===== src/rtl/avl_bus_arbiter.sv =====
// avl_bus_arbiter: shares one Avalon-style slave port between MASTER_NUM
// masters. Commands are granted round-robin, and a grant is held while the
// slave stalls. Read responses return in order through a master-ID FIFO.
// Command and response paths are combinational. All state is on clk.
module avl_bus_arbiter #(
  parameter int MASTER_NUM      = 4,
  parameter int MAX_OUTSTANDING = 4,
  localparam int IDW = (MASTER_NUM > 1) ? $clog2(MASTER_NUM) : 1,
  localparam int PW  = (MAX_OUTSTANDING > 1) ? $clog2(MAX_OUTSTANDING) : 1,
  localparam int CW  = PW + 1
) (
  input  logic                       clk,
  input  logic                       rest,
  // master side
  input  logic [MASTER_NUM*32-1:0]   m_address,
  input  logic [MASTER_NUM*4-1:0]    m_byte_en,
  input  logic [MASTER_NUM-1:0]      m_read,
  input  logic [MASTER_NUM-1:0]      m_write,
  input  logic [MASTER_NUM*32-1:0]   m_write_data,
  output logic [MASTER_NUM-1:0]      m_request_ready,
  output logic [31:0]                m_read_data,
  output logic [MASTER_NUM-1:0]      m_read_data_valid,
  input  logic [MASTER_NUM-1:0]      m_resp_ready,
  // slave side
  output logic [31:0]                s_address,
  output logic [3:0]                 s_byte_en,
  output logic                       s_read,
  output logic                       s_write,
  output logic [31:0]                s_write_data,
  input  logic                       s_request_ready,
  input  logic [31:0]                s_read_data,
  input  logic                       s_read_data_valid,
  output logic                       s_resp_ready,
  // status
  output logic [CW-1:0]              outstanding,
  output logic                       err
);

  // arbitration state
  logic [IDW-1:0] rr_ptr;
  logic           lock_valid;
  logic [IDW-1:0] lock_id;

  // read-ID FIFO state
  logic [IDW-1:0] fifo_mem [MAX_OUTSTANDING];
  logic [PW-1:0]  wr_ptr;
  logic [PW-1:0]  rd_ptr;
  logic [CW-1:0]  count;

  // combinational arbitration and command signals
  logic [MASTER_NUM-1:0] req;
  logic                  arb_valid;
  logic [IDW-1:0]        arb_id;
  logic                  grant_valid;
  logic [IDW-1:0]        grant;
  logic                  g_read;
  logic                  g_write;
  logic                  cmd_read;
  logic                  fifo_full;
  logic                  accept;
  logic                  push;

  // combinational response signals
  logic [IDW-1:0] head;
  logic           has_out;
  logic           head_ready;
  logic           pop;

  assign req       = m_read | m_write;
  assign fifo_full = (count == CW'(MAX_OUTSTANDING));
  assign has_out   = (count != '0);
  assign head      = fifo_mem[rd_ptr];

  // Round-robin scan: the first requester at or after rr_ptr wins.
  always_comb begin
    // NOTE: every always_comb output gets a default first, so no path leaves it unassigned (no latch).
    arb_valid = 1'b0;
    arb_id    = '0;
    for (int k = 0; k < MASTER_NUM; k++) begin
      if (!arb_valid && req[IDW'((int'(rr_ptr) + k) % MASTER_NUM)]) begin
        arb_valid = 1'b1;
        arb_id    = IDW'((int'(rr_ptr) + k) % MASTER_NUM);
      end
    end
  end

  // A held grant overrides the scan. Mux the granted master's command fields.
  always_comb begin
    grant_valid  = lock_valid | arb_valid;
    grant        = lock_valid ? lock_id : arb_id;
    g_read       = 1'b0;
    g_write      = 1'b0;
    s_address    = '0;
    s_byte_en    = '0;
    s_write_data = '0;
    for (int i = 0; i < MASTER_NUM; i++) begin
      if (grant_valid && grant == IDW'(i)) begin
        g_read       = m_read[i];
        g_write      = m_write[i];
        s_address    = m_address[32*i +: 32];
        s_byte_en    = m_byte_en[4*i +: 4];
        s_write_data = m_write_data[32*i +: 32];
      end
    end
  end

  // A read+write command is issued as a write. A read waits while the ID FIFO is full.
  // Reset forces every strobe low, even though the grant logic still sees requests.
  always_comb begin
    cmd_read        = g_read & ~g_write;
    s_write         = rest & g_write;
    s_read          = rest & cmd_read & ~fifo_full;
    accept          = (s_read | s_write) & s_request_ready;
    push            = accept & s_read;
    m_request_ready = '0;
    for (int i = 0; i < MASTER_NUM; i++) begin
      if (grant == IDW'(i)) m_request_ready[i] = accept;
    end
  end

  // Route the response to the FIFO head. With nothing outstanding, it is dropped.
  always_comb begin
    head_ready        = 1'b0;
    m_read_data_valid = '0;
    for (int i = 0; i < MASTER_NUM; i++) begin
      if (head == IDW'(i)) begin
        head_ready           = m_resp_ready[i];
        m_read_data_valid[i] = s_read_data_valid & has_out;
      end
    end
    s_resp_ready = head_ready & has_out;
    pop          = s_read_data_valid & s_resp_ready;
  end

  assign m_read_data = s_read_data;
  assign outstanding = count;

  // Advance priority on accept. Hold the grant on a stall. Release the grant if its master withdraws.
  always_ff @(posedge clk or negedge rest) begin
    // NOTE: sequential state uses non-blocking assignments so all registers update from pre-edge values.
    if (!rest) begin
      rr_ptr     <= '0;
      lock_valid <= 1'b0;
      lock_id    <= '0;
    end else if (accept) begin
      rr_ptr     <= (grant == IDW'(MASTER_NUM - 1)) ? '0 : grant + 1'b1;
      lock_valid <= 1'b0;
    end else if (lock_valid && !(g_read || g_write)) begin
      lock_valid <= 1'b0;
    end else if (grant_valid) begin
      lock_valid <= 1'b1;
      lock_id    <= grant;
    end
  end

  // Read-ID FIFO pointers and occupancy. A push and a pop in the same cycle leave count unchanged.
  always_ff @(posedge clk or negedge rest) begin
    if (!rest) begin
      wr_ptr <= '0;
      rd_ptr <= '0;
      count  <= '0;
    end else begin
      if (push) wr_ptr <= wr_ptr + 1'b1;
      if (pop)  rd_ptr <= rd_ptr + 1'b1;
      case ({push, pop})
        2'b10:   count <= count + 1'b1;
        2'b01:   count <= count - 1'b1;
        default: count <= count;
      endcase
    end
  end

  // Store the ID of each accepted read in issue order.
  always_ff @(posedge clk) begin
    // NOTE: ID storage has no reset; an entry is read only after it has been written, and the count guards it.
    if (push) fifo_mem[wr_ptr] <= grant;
  end

  // Sticky protocol-error flag, cleared only by reset.
  always_ff @(posedge clk or negedge rest) begin
    if (!rest) begin
      err <= 1'b0;
    end else if ((lock_valid && !(g_read || g_write)) ||
                 (g_read && g_write) ||
                 (s_read_data_valid && !has_out)) begin
      err <= 1'b1;
    end
  end

endmodule


===== config.mk =====
export PLATFORM = asap7
export DESIGN_NAME = avl_bus_arbiter
export DESIGN_NICKNAME = d
export VERILOG_FILES = /design/src/rtl/avl_bus_arbiter.sv
export SDC_FILE = /design/constraint.sdc
export NUM_CORES = 1
export LEC_CHECK = 0
export ABC_CLOCK_PERIOD_IN_PS = 420
export BUFFER_PORTS_ARGS = -buffer_cell BUFx2_ASAP7_75t_R
export CAP_MARGIN = 20
export CELL_PAD_IN_SITES_DETAIL_PLACEMENT = 2
export CELL_PAD_IN_SITES_GLOBAL_PLACEMENT = 2
export CORE_ASPECT_RATIO = 0.7
export CORE_UTILIZATION = 17
export CORNER = TC
export CTS_BUF_LIST = BUFx4_ASAP7_75t_R
export DETAILED_ROUTE_END_ITERATION = 7
export PLACE_DENSITY_LB_ADDON = 0.1
export SETUP_SLACK_MARGIN = 15.0
export SLEW_MARGIN = 0
export SYNTH_ARGS = -nofsm -noshare
export SYNTH_HDL_FRONTEND = slang
export SYNTH_SLANG_ARGS = --single-unit

===== constraint.sdc =====
# times in ps, capacitances in fF
create_clock -name clk -period 420 [get_ports clk]
set_input_delay 84 -clock clk [delete_from_list [all_inputs] [get_ports clk]]
set_output_delay 84 -clock clk [all_outputs]
set_load 0.5 [all_outputs]

; ---- After elaboration in Yosys (flattened, before gate mapping)
; Memories as Yosys holds them, arrays and structs flattened.
; Cells that the tools add are included.
[classes]
n_reduce_logical = 24
bitwise = 16
n_lt_le_gt_ge = 4
eq_ne = 9
add_sub_neg = 8
mux = 60
[ops]
columns = cell, n
row1 = 32-bit 2-to-1 mux, 8
row2 = 1-bit 2-to-1 mux, 37
row3 = "2-bit by 4-bit < comparator with 1-bit output, second input constant", 4
row4 = 4-bit 2-to-1 mux, 4
row5 = 2-bit 2-to-1 mux, 6
row6 = "2-bit equality test, second input constant", 5
row7 = 1-bit logical AND, 10
row8 = 1-bit bitwise AND, 9
row9 = "2-bit by 1-bit adder with 2-bit output, second input constant", 4
row10 = 1-bit binary-select mux with 2-bit select, 4
row11 = "2-bit by 1-bit equality test with 1-bit output, second input constant", 3
row12 = 3-bit one-hot mux with 2 select lines, 1
row13 = 3-bit nonzero test, 2
row14 = 1-bit zero test, 5
row15 = "2-bit adder, second input constant", 2
row16 = 2-bit zero test, 2
row17 = 1-bit NOT, 4
row18 = 4-bit OR, 1
row19 = "3-bit by 1-bit adder with 3-bit output, second input constant", 1
row20 = "3-bit equality test, second input constant", 1
row21 = 1-bit logical OR, 3
row22 = 3-bit AND reduction, 1
row23 = "3-bit by 1-bit subtractor with 3-bit output, second input constant", 1
row24 = 1-bit OR, 2
row25 = 2-bit nonzero test, 1
[totals]
word_cells = 129
ram_bits = 8
regBits = 13
n_memories = 1
input_bits = 320
[memory_table]
columns = memory, depth, word_bits, rd, rd_clocked_by_memory_dff, write_ports, line
row1 = fifo_mem, 4, 2, 1, 0, 1, 45  ; logic [IDW-1:0] fifo_mem [MAX_OUTSTANDING];

; ---- Longest topological paths before layout
; Gate-level depths: netlist of the first run.
[depth]
word_depth = 30
depth_mapped = 11
mapped_depth_nobuf = 9

; ---- Least setup slack after synthesis of the first run
; Ideal clock, no wire load.
[synth_timing]
path_type = input port to output port
start = input m_read[0]
end = output s_address[11]
t_arrival_ps = 353.7
setup_slack_ps = -17.7
stages = 9
t_required_ps = 336.0
path_cell_list = OR2x2 -> OR3x1 -> AND2x2 -> AO32x1 -> BUFx2 -> AND3x1 -> BUFx2 -> BUFx2 -> AO222x2
[synth_between]
elab_chain_len = 21
word_cells_on_any_way = 41
cone_classes = eq/ne: 3 / mux: 25 / bitwise: 2 / reduce/logical: 11
[synth_lines]
columns = element, line
row1 = from (decl), 17  ; input logic [MASTER_NUM-1:0] m_read,
row2 = 4-bit OR *, 69  ; assign req = m_read | m_write;
row3 = 1-bit binary-select mux with 2-bit select, 80  ; if (!arb_valid && req[IDW'((int'(rr_ptr) + k) % MASTER_NUM)]) begin
row4 = 1-bit 2-to-1 mux (implied by the code) (2 in a row), 80
row5 = 1-bit 2-to-1 mux, 80
row6 = 1-bit zero test, 80
row7 = 1-bit logical AND, 80
row8 = 1-bit 2-to-1 mux, 80
row9 = 1-bit zero test, 80
row10 = [2 not listed], -
row11 = 1-bit zero test, 80
row12 = 1-bit logical AND, 80
row13 = 2-bit 2-to-1 mux, 80
row14 = 2-bit 2-to-1 mux, 90  ; grant = lock_valid ? lock_id : arb_id;
row15 = 2-bit zero test, 97  ; if (grant_valid && grant == IDW'(i)) begin
row16 = 1-bit logical AND, 97
row17 = 32-bit 2-to-1 mux (3 in a row), 97
row18 = 32-bit 2-to-1 mux *, 97
row19 = to (decl), 25  ; output logic [31:0] s_address,
; Mark *: on every way between the ends. The rest lies on a longest branch, timed or not. The select of a mux whose other input is x is not followed.

; ---- Worst setup path after layout of the first run
[layout_timing]
start = register rr_ptr[1]
end = output s_address[5]
[layout_between]
elab_chain_len = 20
word_cells_on_any_way = 43
cone_classes = add/sub: 3 / eq/ne: 3 / mux: 25 / bitwise: 1 / reduce/logical: 11
[layout_lines]
columns = element, line
row1 = from (decl), 40  ; logic [IDW-1:0] rr_ptr;
row2 = from (signal assigned), 146  ; rr_ptr <= (grant == IDW'(MASTER_NUM - 1)) ? '0 : grant + 1'b1;
row3 = branches (longest 19 deep; another with 2-bit by 1-bit adder with 2-bit output), -
row4 = 32-bit 2-to-1 mux *, 97
; Mark *: on every way between the ends. The select of a mux whose other input is x is not followed.

==> results.cfg, run 1 <==
[floorplan]
start_util_pct = 17.3
die_h_um = 16.8
coreArea_sq_um = 306
ios = 435
num_rows = 54
chipWidth_um = 23.1
dieArea_sq_um = 387

[logic_synthesis]
synth_comb_area_leader = compound AO/OA/AOI/OAI gates
synth-adder-area-share_pct = 0
ys_async_sr_fraction_pct = 61.9
yosysTopAreaCellShare_pct = 22.5
synthTopCellsByCount = AND2x2 (79), AO21x1 (78), BUFx2 (72)
yosys_most_used_dff = DFFASRHQNx1
synth_simple_gate_area_share_pct = 27.0
ys_seq_area_share_pct = 13.7
synthTopCellsByArea = AO222x2 (23%), AND2x2 (13%), AO21x1 (13%), BUFx2 (9.9%), DFFASRHQNx1 (9.3%)
synthCells = 469
synthXorXnorAreaFrac_pct = 2.18
synth_compound_area_share_pct = 44.5
syn_area_per_cell_sq_um = 0.113
syn-cell-area_sq_um = 52.9
yosysMostFrequentCell = AND2x2
yosysTopAreaCell = AO222x2
ys_ff_latch = 21
ys.warnings.count = 1
yosys.cell_types.count = 37

[power]
p_leak_nw = 75.0
switchingPower_w = 0.000693
power_density_nw_per_um2 = 19600
power_frac_seq_pct = 7.9
p_comb_share_pct = 90.1
p_int_w = 0.00102
power_switching_share_pct = 40.4
ir_drop_uv = 4030
p_clk_share_pct = 2.0

[clocking]
clockBufferDepth = 2
clkLatencyLatePin_ps = 54
root_buffer = BUFx4
clk_pin_slew_ps = 24
cts_buffers = 3
cts_tree = done
cts-htree-levels = 1
cts_sinks = 21

[route]
first_pass_iters = 4
m3_length_mm = 1.18
wl_mm = 3.10
wl_m2_mm = 1.10
post_drt_wl_per_cell_um = 3.27
drcViolationCount = 0
num_vias = 6927
wl_m4_um = 420
via_per_inst = 7.29
drt_iter0_markers = 102
ant_nets = 0

[cells_and_area]
fin_area_sq_um = 87.4
fill_cells = 1807
area_delta_synth_final_pct = 65.3
num_antenna_cells = 0
final_nets = 1163
stdcell_count = 950
drive_gt1_share_pct = 74.8

[run_status]
status = finished, violations left
violations = negative setup slack

[critical_path]
startpoint_type = register
r2r_slack_ps = -16
cp_slowest_stage_delay_ps = 71
reg2reg_from = rr_ptr[1]
r2r-end = fifo_mem[1][1]
reg2regPathDepth = 10
slowest_stage = DFFASRHQNx1
critPathMaxFanout = 31
crit_path_end = s_address[5]
endpoint_kind = primary output
arrival_ps = 411
worst_ep_required_time_ps = 336
path_cells = NAND2x1, OA222x2, AND4x2, NOR2x2, BUFx12f, AND2x2, AO21x1, AO222x2, BUFx2
startpoint = rr_ptr[1]
crit_type = reg -> out

[placed_design]
place_congestion = 0.566
dp.cells = 933
place_area_sq_um = 84.1
dp_slack_ps = -53.2
io_buffers = 370
dp_hpwl_mm = 2.65

[sta]
fin_skew_ps = 3.08
slew_violations = 0
timing.fmax_ghz = 2.02
rsz0062_at_grt = yes
fin_crit_sh_pct = 118
worst_pin_slew_ps = 85.3
layout_min_cycle_time_ps = 495
hold_violations = 0
fin_ws_ps = -74.8
max_slew_margin_pct = 73.4
setup-violations-final = 89

[global_route]
use_m3_pct = 15.5
overflow = 0
grt.total_usage_pct = 9.16
use_m2_pct = 18.3
grt_max_degree = 49
grt_first_pass_wirelength_mm = 4.35
busiest_layer = M2
use_m4_pct = 5.73
grt_pass1_vias = 6943

[run]
max_cap_violations = 0

[min_path]
hold_class = in -> async
-- flip-flops by register name, summed over array words and instances, names as in the netlist --
register / flops
outstanding: 3
lock_valid: 1
err: 1
rd_ptr: 2
lock_id: 2
fifo_mem: 8
wr_ptr: 2
rr_ptr: 2
-- routing by layer --
| layer | up-vias | part of all wire (%) |
|---|---|---|
| M1 | 2498 | - |
| M4 | 314 | 14 |
| M6 | 4 | 0.87 |
| M5 | 24 | 12 |
| M2 | 3517 | 36 |
| M3 | 570 | 38 |
| M7 | - | 0 |
-- how the worst min path moves through the flow --
stage | to | slack, ps | cells after the start
final | outstanding[1] | 34 | 1
after global routing | outstanding[1] | 35 | 1
after CTS | outstanding[1] | 35 | 1
after detailed placement | lock_id[0] | 66 | 1
after global placement | fifo_mem[3][0] | 66 | 2
after floorplan | lock_id[0] | 61 | 1
-- cells in the final DEF (no fill, tap or decap), types with 4 or more instances in the layout --
master / instances
BUFx6f: 15
OR3x1: 7
DFFHQNx1: 8
DFFASRHQNx1: 13
TIEHIx1: 13
AND3x1: 13
AO21x1: 76
INVx1: 25
AO222x2: 68
BUFx3: 64
NOR2x1: 7
BUFx12f: 4
NAND2x1: 21
AND2x2: 60
AND2x4: 19
XNOR2x2: 5
OA211x2: 4
OA21x2: 15
NOR2x2: 4
OR5x1: 4
BUFx2: 347
OR2x2: 8
-- per-stage QoR --
stage | TNS [ps] | hold slack (ps) | utilization (%) | power, W
floorplan | 0 | 60.8 | - | 0.00116
global placement | -3550 | 65.6 | 27.4 | 0.00157
detailed placement | -3869 | 65.9 | 27.4 | 0.00158
CTS | -5253 | 35.0 | 28.2 | 0.00169
global route | -6645 | 34.6 | 28.5 | 0.00180
finish | -5259 | 34.1 | 28.5 | 0.00172
-- final cells by class --
cell class / instances / area, sq um / area share, %
multi-input cells: 347 / 40.5 / 46.3
repair buffers: 432 / 34.5 / 39.4
flip-flops and latches: 21 / 7.26 / 8.31
well taps: 108 / 3.15 / 3.60
inverters: 25 / 1.09 / 1.25
tie cells: 13 / 0.569 / 0.651
clock buffers: 3 / 0.306 / 0.350
clock inverters: 1 / 0.0729 / 0.0834
-- worst max-delay path, delay by kind of cell (launching register included) --
kind,cells,cell delay (ps)
and+or+nand+nor,4,121
AOI/OAI and AO/OA,3,99
DFF,1,71
buffers and inverters,2,56
-- what timing repair did --
| action | in CTS | in global routing |
|---|---|---|
| cloned | 0 | 1 |
| endpoints found under the setup margin | 84 | 93 |
| resized for setup | 30 | 24 |
| hold buffers | 0 | 0 |
| setup buffers | 9 | 4 |
| pin swaps | 9 | 8 |
-- power groups by stage --
stage	Clock, W	Combinational [W]	Sequential [W]
2_1_floorplan	0	0.00102	0.000137
3_3_place_gp	0	0.00143	0.000142
3_5_place_dp	0	0.00144	0.000143
4_1_cts	0.0000354	0.00152	0.000137
5_1_grt	0.0000372	0.00163	0.000139
6_report	0.0000342	0.00155	0.000136
-- kinds of logic after synthesis --
group / after synthesis
buffers and inverters: 100
AO/OA/AOI/OAI: 184
other: 1
AND/OR/NAND/NOR: 156
flip-flops: 21
XOR/XNOR: 7
Power figures use the tool's default switching activity.
==> inputs of run 2 (changes only) <==
- PLACE_DENSITY: not set -> 0.85
- PLACE_DENSITY_LB_ADDON: 0.1 -> not set
==> results.cfg, run 2 (synthesized netlist as in run 1, its figures left out) <==
[sta]
max_slew_margin_pct = 75.8
timing.fmax_ghz = 2.01
fin_ws_ps = -78.4
rsz0062_at_grt = yes
worst_pin_slew_ps = 77.4
layout_min_cycle_time_ps = 498
fin_crit_sh_pct = 119
slew_violations = 0
setup-violations-final = 92
fin_skew_ps = 3.16
hold_violations = 0

[placed_design]
place_congestion = 0.593
dp_hpwl_mm = 2.57
dp_slack_ps = -63.8
io_buffers = 370
dp.cells = 942

[power]
p_leak_nw = 80.8
power_density_nw_per_um2 = 20500
switchingPower_w = 0.000731
p_clk_share_pct = 1.9
power_switching_share_pct = 39.3
p_comb_share_pct = 90.7
p_int_w = 0.00113
ir_drop_uv = 4420
power_w = 0.00186
power_frac_seq_pct = 7.3

[cells_and_area]
largest_register = fifo_mem
largest_register_ff_count = 8
mostFrequentLayoutCells = BUFx2 (316), BUFx3 (100), AO21x1 (76), AO222x2 (68), AND2x2 (56)
final_common_cell = BUFx2
stdcell_count = 964
area_delta_synth_final_pct = 71.4
final_nets = 1177
drive_gt1_share_pct = 75.2
num_antenna_cells = 0

[floorplan]
dieArea_sq_um = 387
chipWidth_um = 23.1
start_util_pct = 17.3
coreArea_sq_um = 306
die_h_um = 16.8
ios = 435
num_rows = 54

[global_route]
grt_first_pass_wirelength_mm = 4.31
grt_pass1_vias = 6904
grt.total_usage_pct = 9.09
grt_max_degree = 36
overflow = 0

[critical_path]
r2r_slack_ps = -24
arrival_ps = 414
endpoint_kind = primary output
startpoint_type = register
crit_path_end = s_write_data[1]
r2r-end = fifo_mem[1][0]
crit_type = reg -> out
worst_ep_required_time_ps = 336
reg2reg_from = rr_ptr[0]
critPathMaxFanout = 9
startpoint = rr_ptr[0]
reg2regPathDepth = 13

[clocking]
clkLatencyLatePin_ps = 54
cts_buffers = 3
cts_sinks = 21
clk_pin_slew_ps = 24
root_buffer = BUFx4
clockBufferDepth = 2
cts-htree-levels = 1
cts_tree = done
cts_hold_buffers = 0

[run_status]
status = finished, violations left
violations = negative setup slack

[route]
drt_iter0_markers = 116
wl_m4_um = 348
wl_mm = 3.11
drcViolationCount = 0
first_pass_iters = 3
num_vias = 7048
ant_nets = 0
via_per_inst = 7.31
post_drt_wl_per_cell_um = 3.23
wl_m2_mm = 1.17
m3_length_mm = 1.22

[run]
max_cap_violations = 0

[min_path]
hold_class = in -> async
[run 2: cell types whose count changed in the layout (fill, tap and decap cells not counted), sizes merged]
cell  change
BUF      +14
INV       -1
NOR2      +1
[run 2: repair_timing]
item                       in CTS  in global routing
gates cloned                    4                  1
setup buffers                  10                  4
resized for setup              61                 39
setup endpoints to repair      83                 93
pin swaps                      20                 17
[run 2: power groups by stage]
stage / Sequential [W] / Clock [W] / Combinational, W
global placement: 0.000142 / 0 / 0.00146
floorplan: 0.000137 / 0 / 0.00102
CTS: 0.000136 / 0.0000360 / 0.00162
finish: 0.000136 / 0.0000357 / 0.00169
global route: 0.000139 / 0.0000386 / 0.00176
detailed placement: 0.000143 / 0 / 0.00147
[run 2: worst min path at each step]
| stage | startpoint | cells after the start | endpoint | slack (ps) |
|---|---|---|---|---|
| 6_report | rest | 1 | wr_ptr[1] | 18 |
| 5_1_grt | rest | 1 | wr_ptr[1] | 15 |
| 4_1_cts | rest | 1 | wr_ptr[1] | 19 |
| 3_5_place_dp | lock_id[1] | 1 | lock_id[1] | 65 |
| 3_3_place_gp | lock_id[0] | 1 | lock_id[0] | 64 |
| 2_1_floorplan | lock_id[0] | 1 | lock_id[0] | 61 |
[run 2: metrics by stage]
step                      util (%)  setup TNS [ps]  hold slack (ps)  area, sq um
after detailed placement      27.8           -4200             65.5         85.3
after global placement        27.8           -3670             63.7         85.3
final                         29.6           -5642             18.2         90.6
after global routing          29.6           -6639             15.2         90.6
after floorplan                  -               0             60.8         55.6
after CTS                     29.0           -5293             18.7         88.9
[run 2: layer usage]
metal	GRT usage [%]	vias to the layer above	part of all wire, %
M1	-	2526	-
M2	19.8	3630	37
M3	15.5	550	39
M4	4.02	294	11
M5	4.81	40	10
M6	1.62	8	1.8
M7	0	-	0
[run 2: final cells by class]
class | count | area, sq um
Inverter | 25 | 1.09
Sequential cell | 21 | 7.26
Tie cell | 13 | 0.569
Fill cell | 1804 | 216
Clock buffer | 4 | 0.408
Timing Repair Buffer | 445 | 37.3
Multi-Input combinational cell | 348 | 40.9
Tap cell | 108 | 3.15
[run 2: worst max-delay path, stage by stage (launching register included)]
cell and delay (ps):
DFFASRHQNx1 72, NAND2x1 24, OA222x2 38, AND4x2 49, NOR2x2 27, BUFx4f 35, AND2x4 23, AO21x1 28
AO222x2 42, BUFx2 20
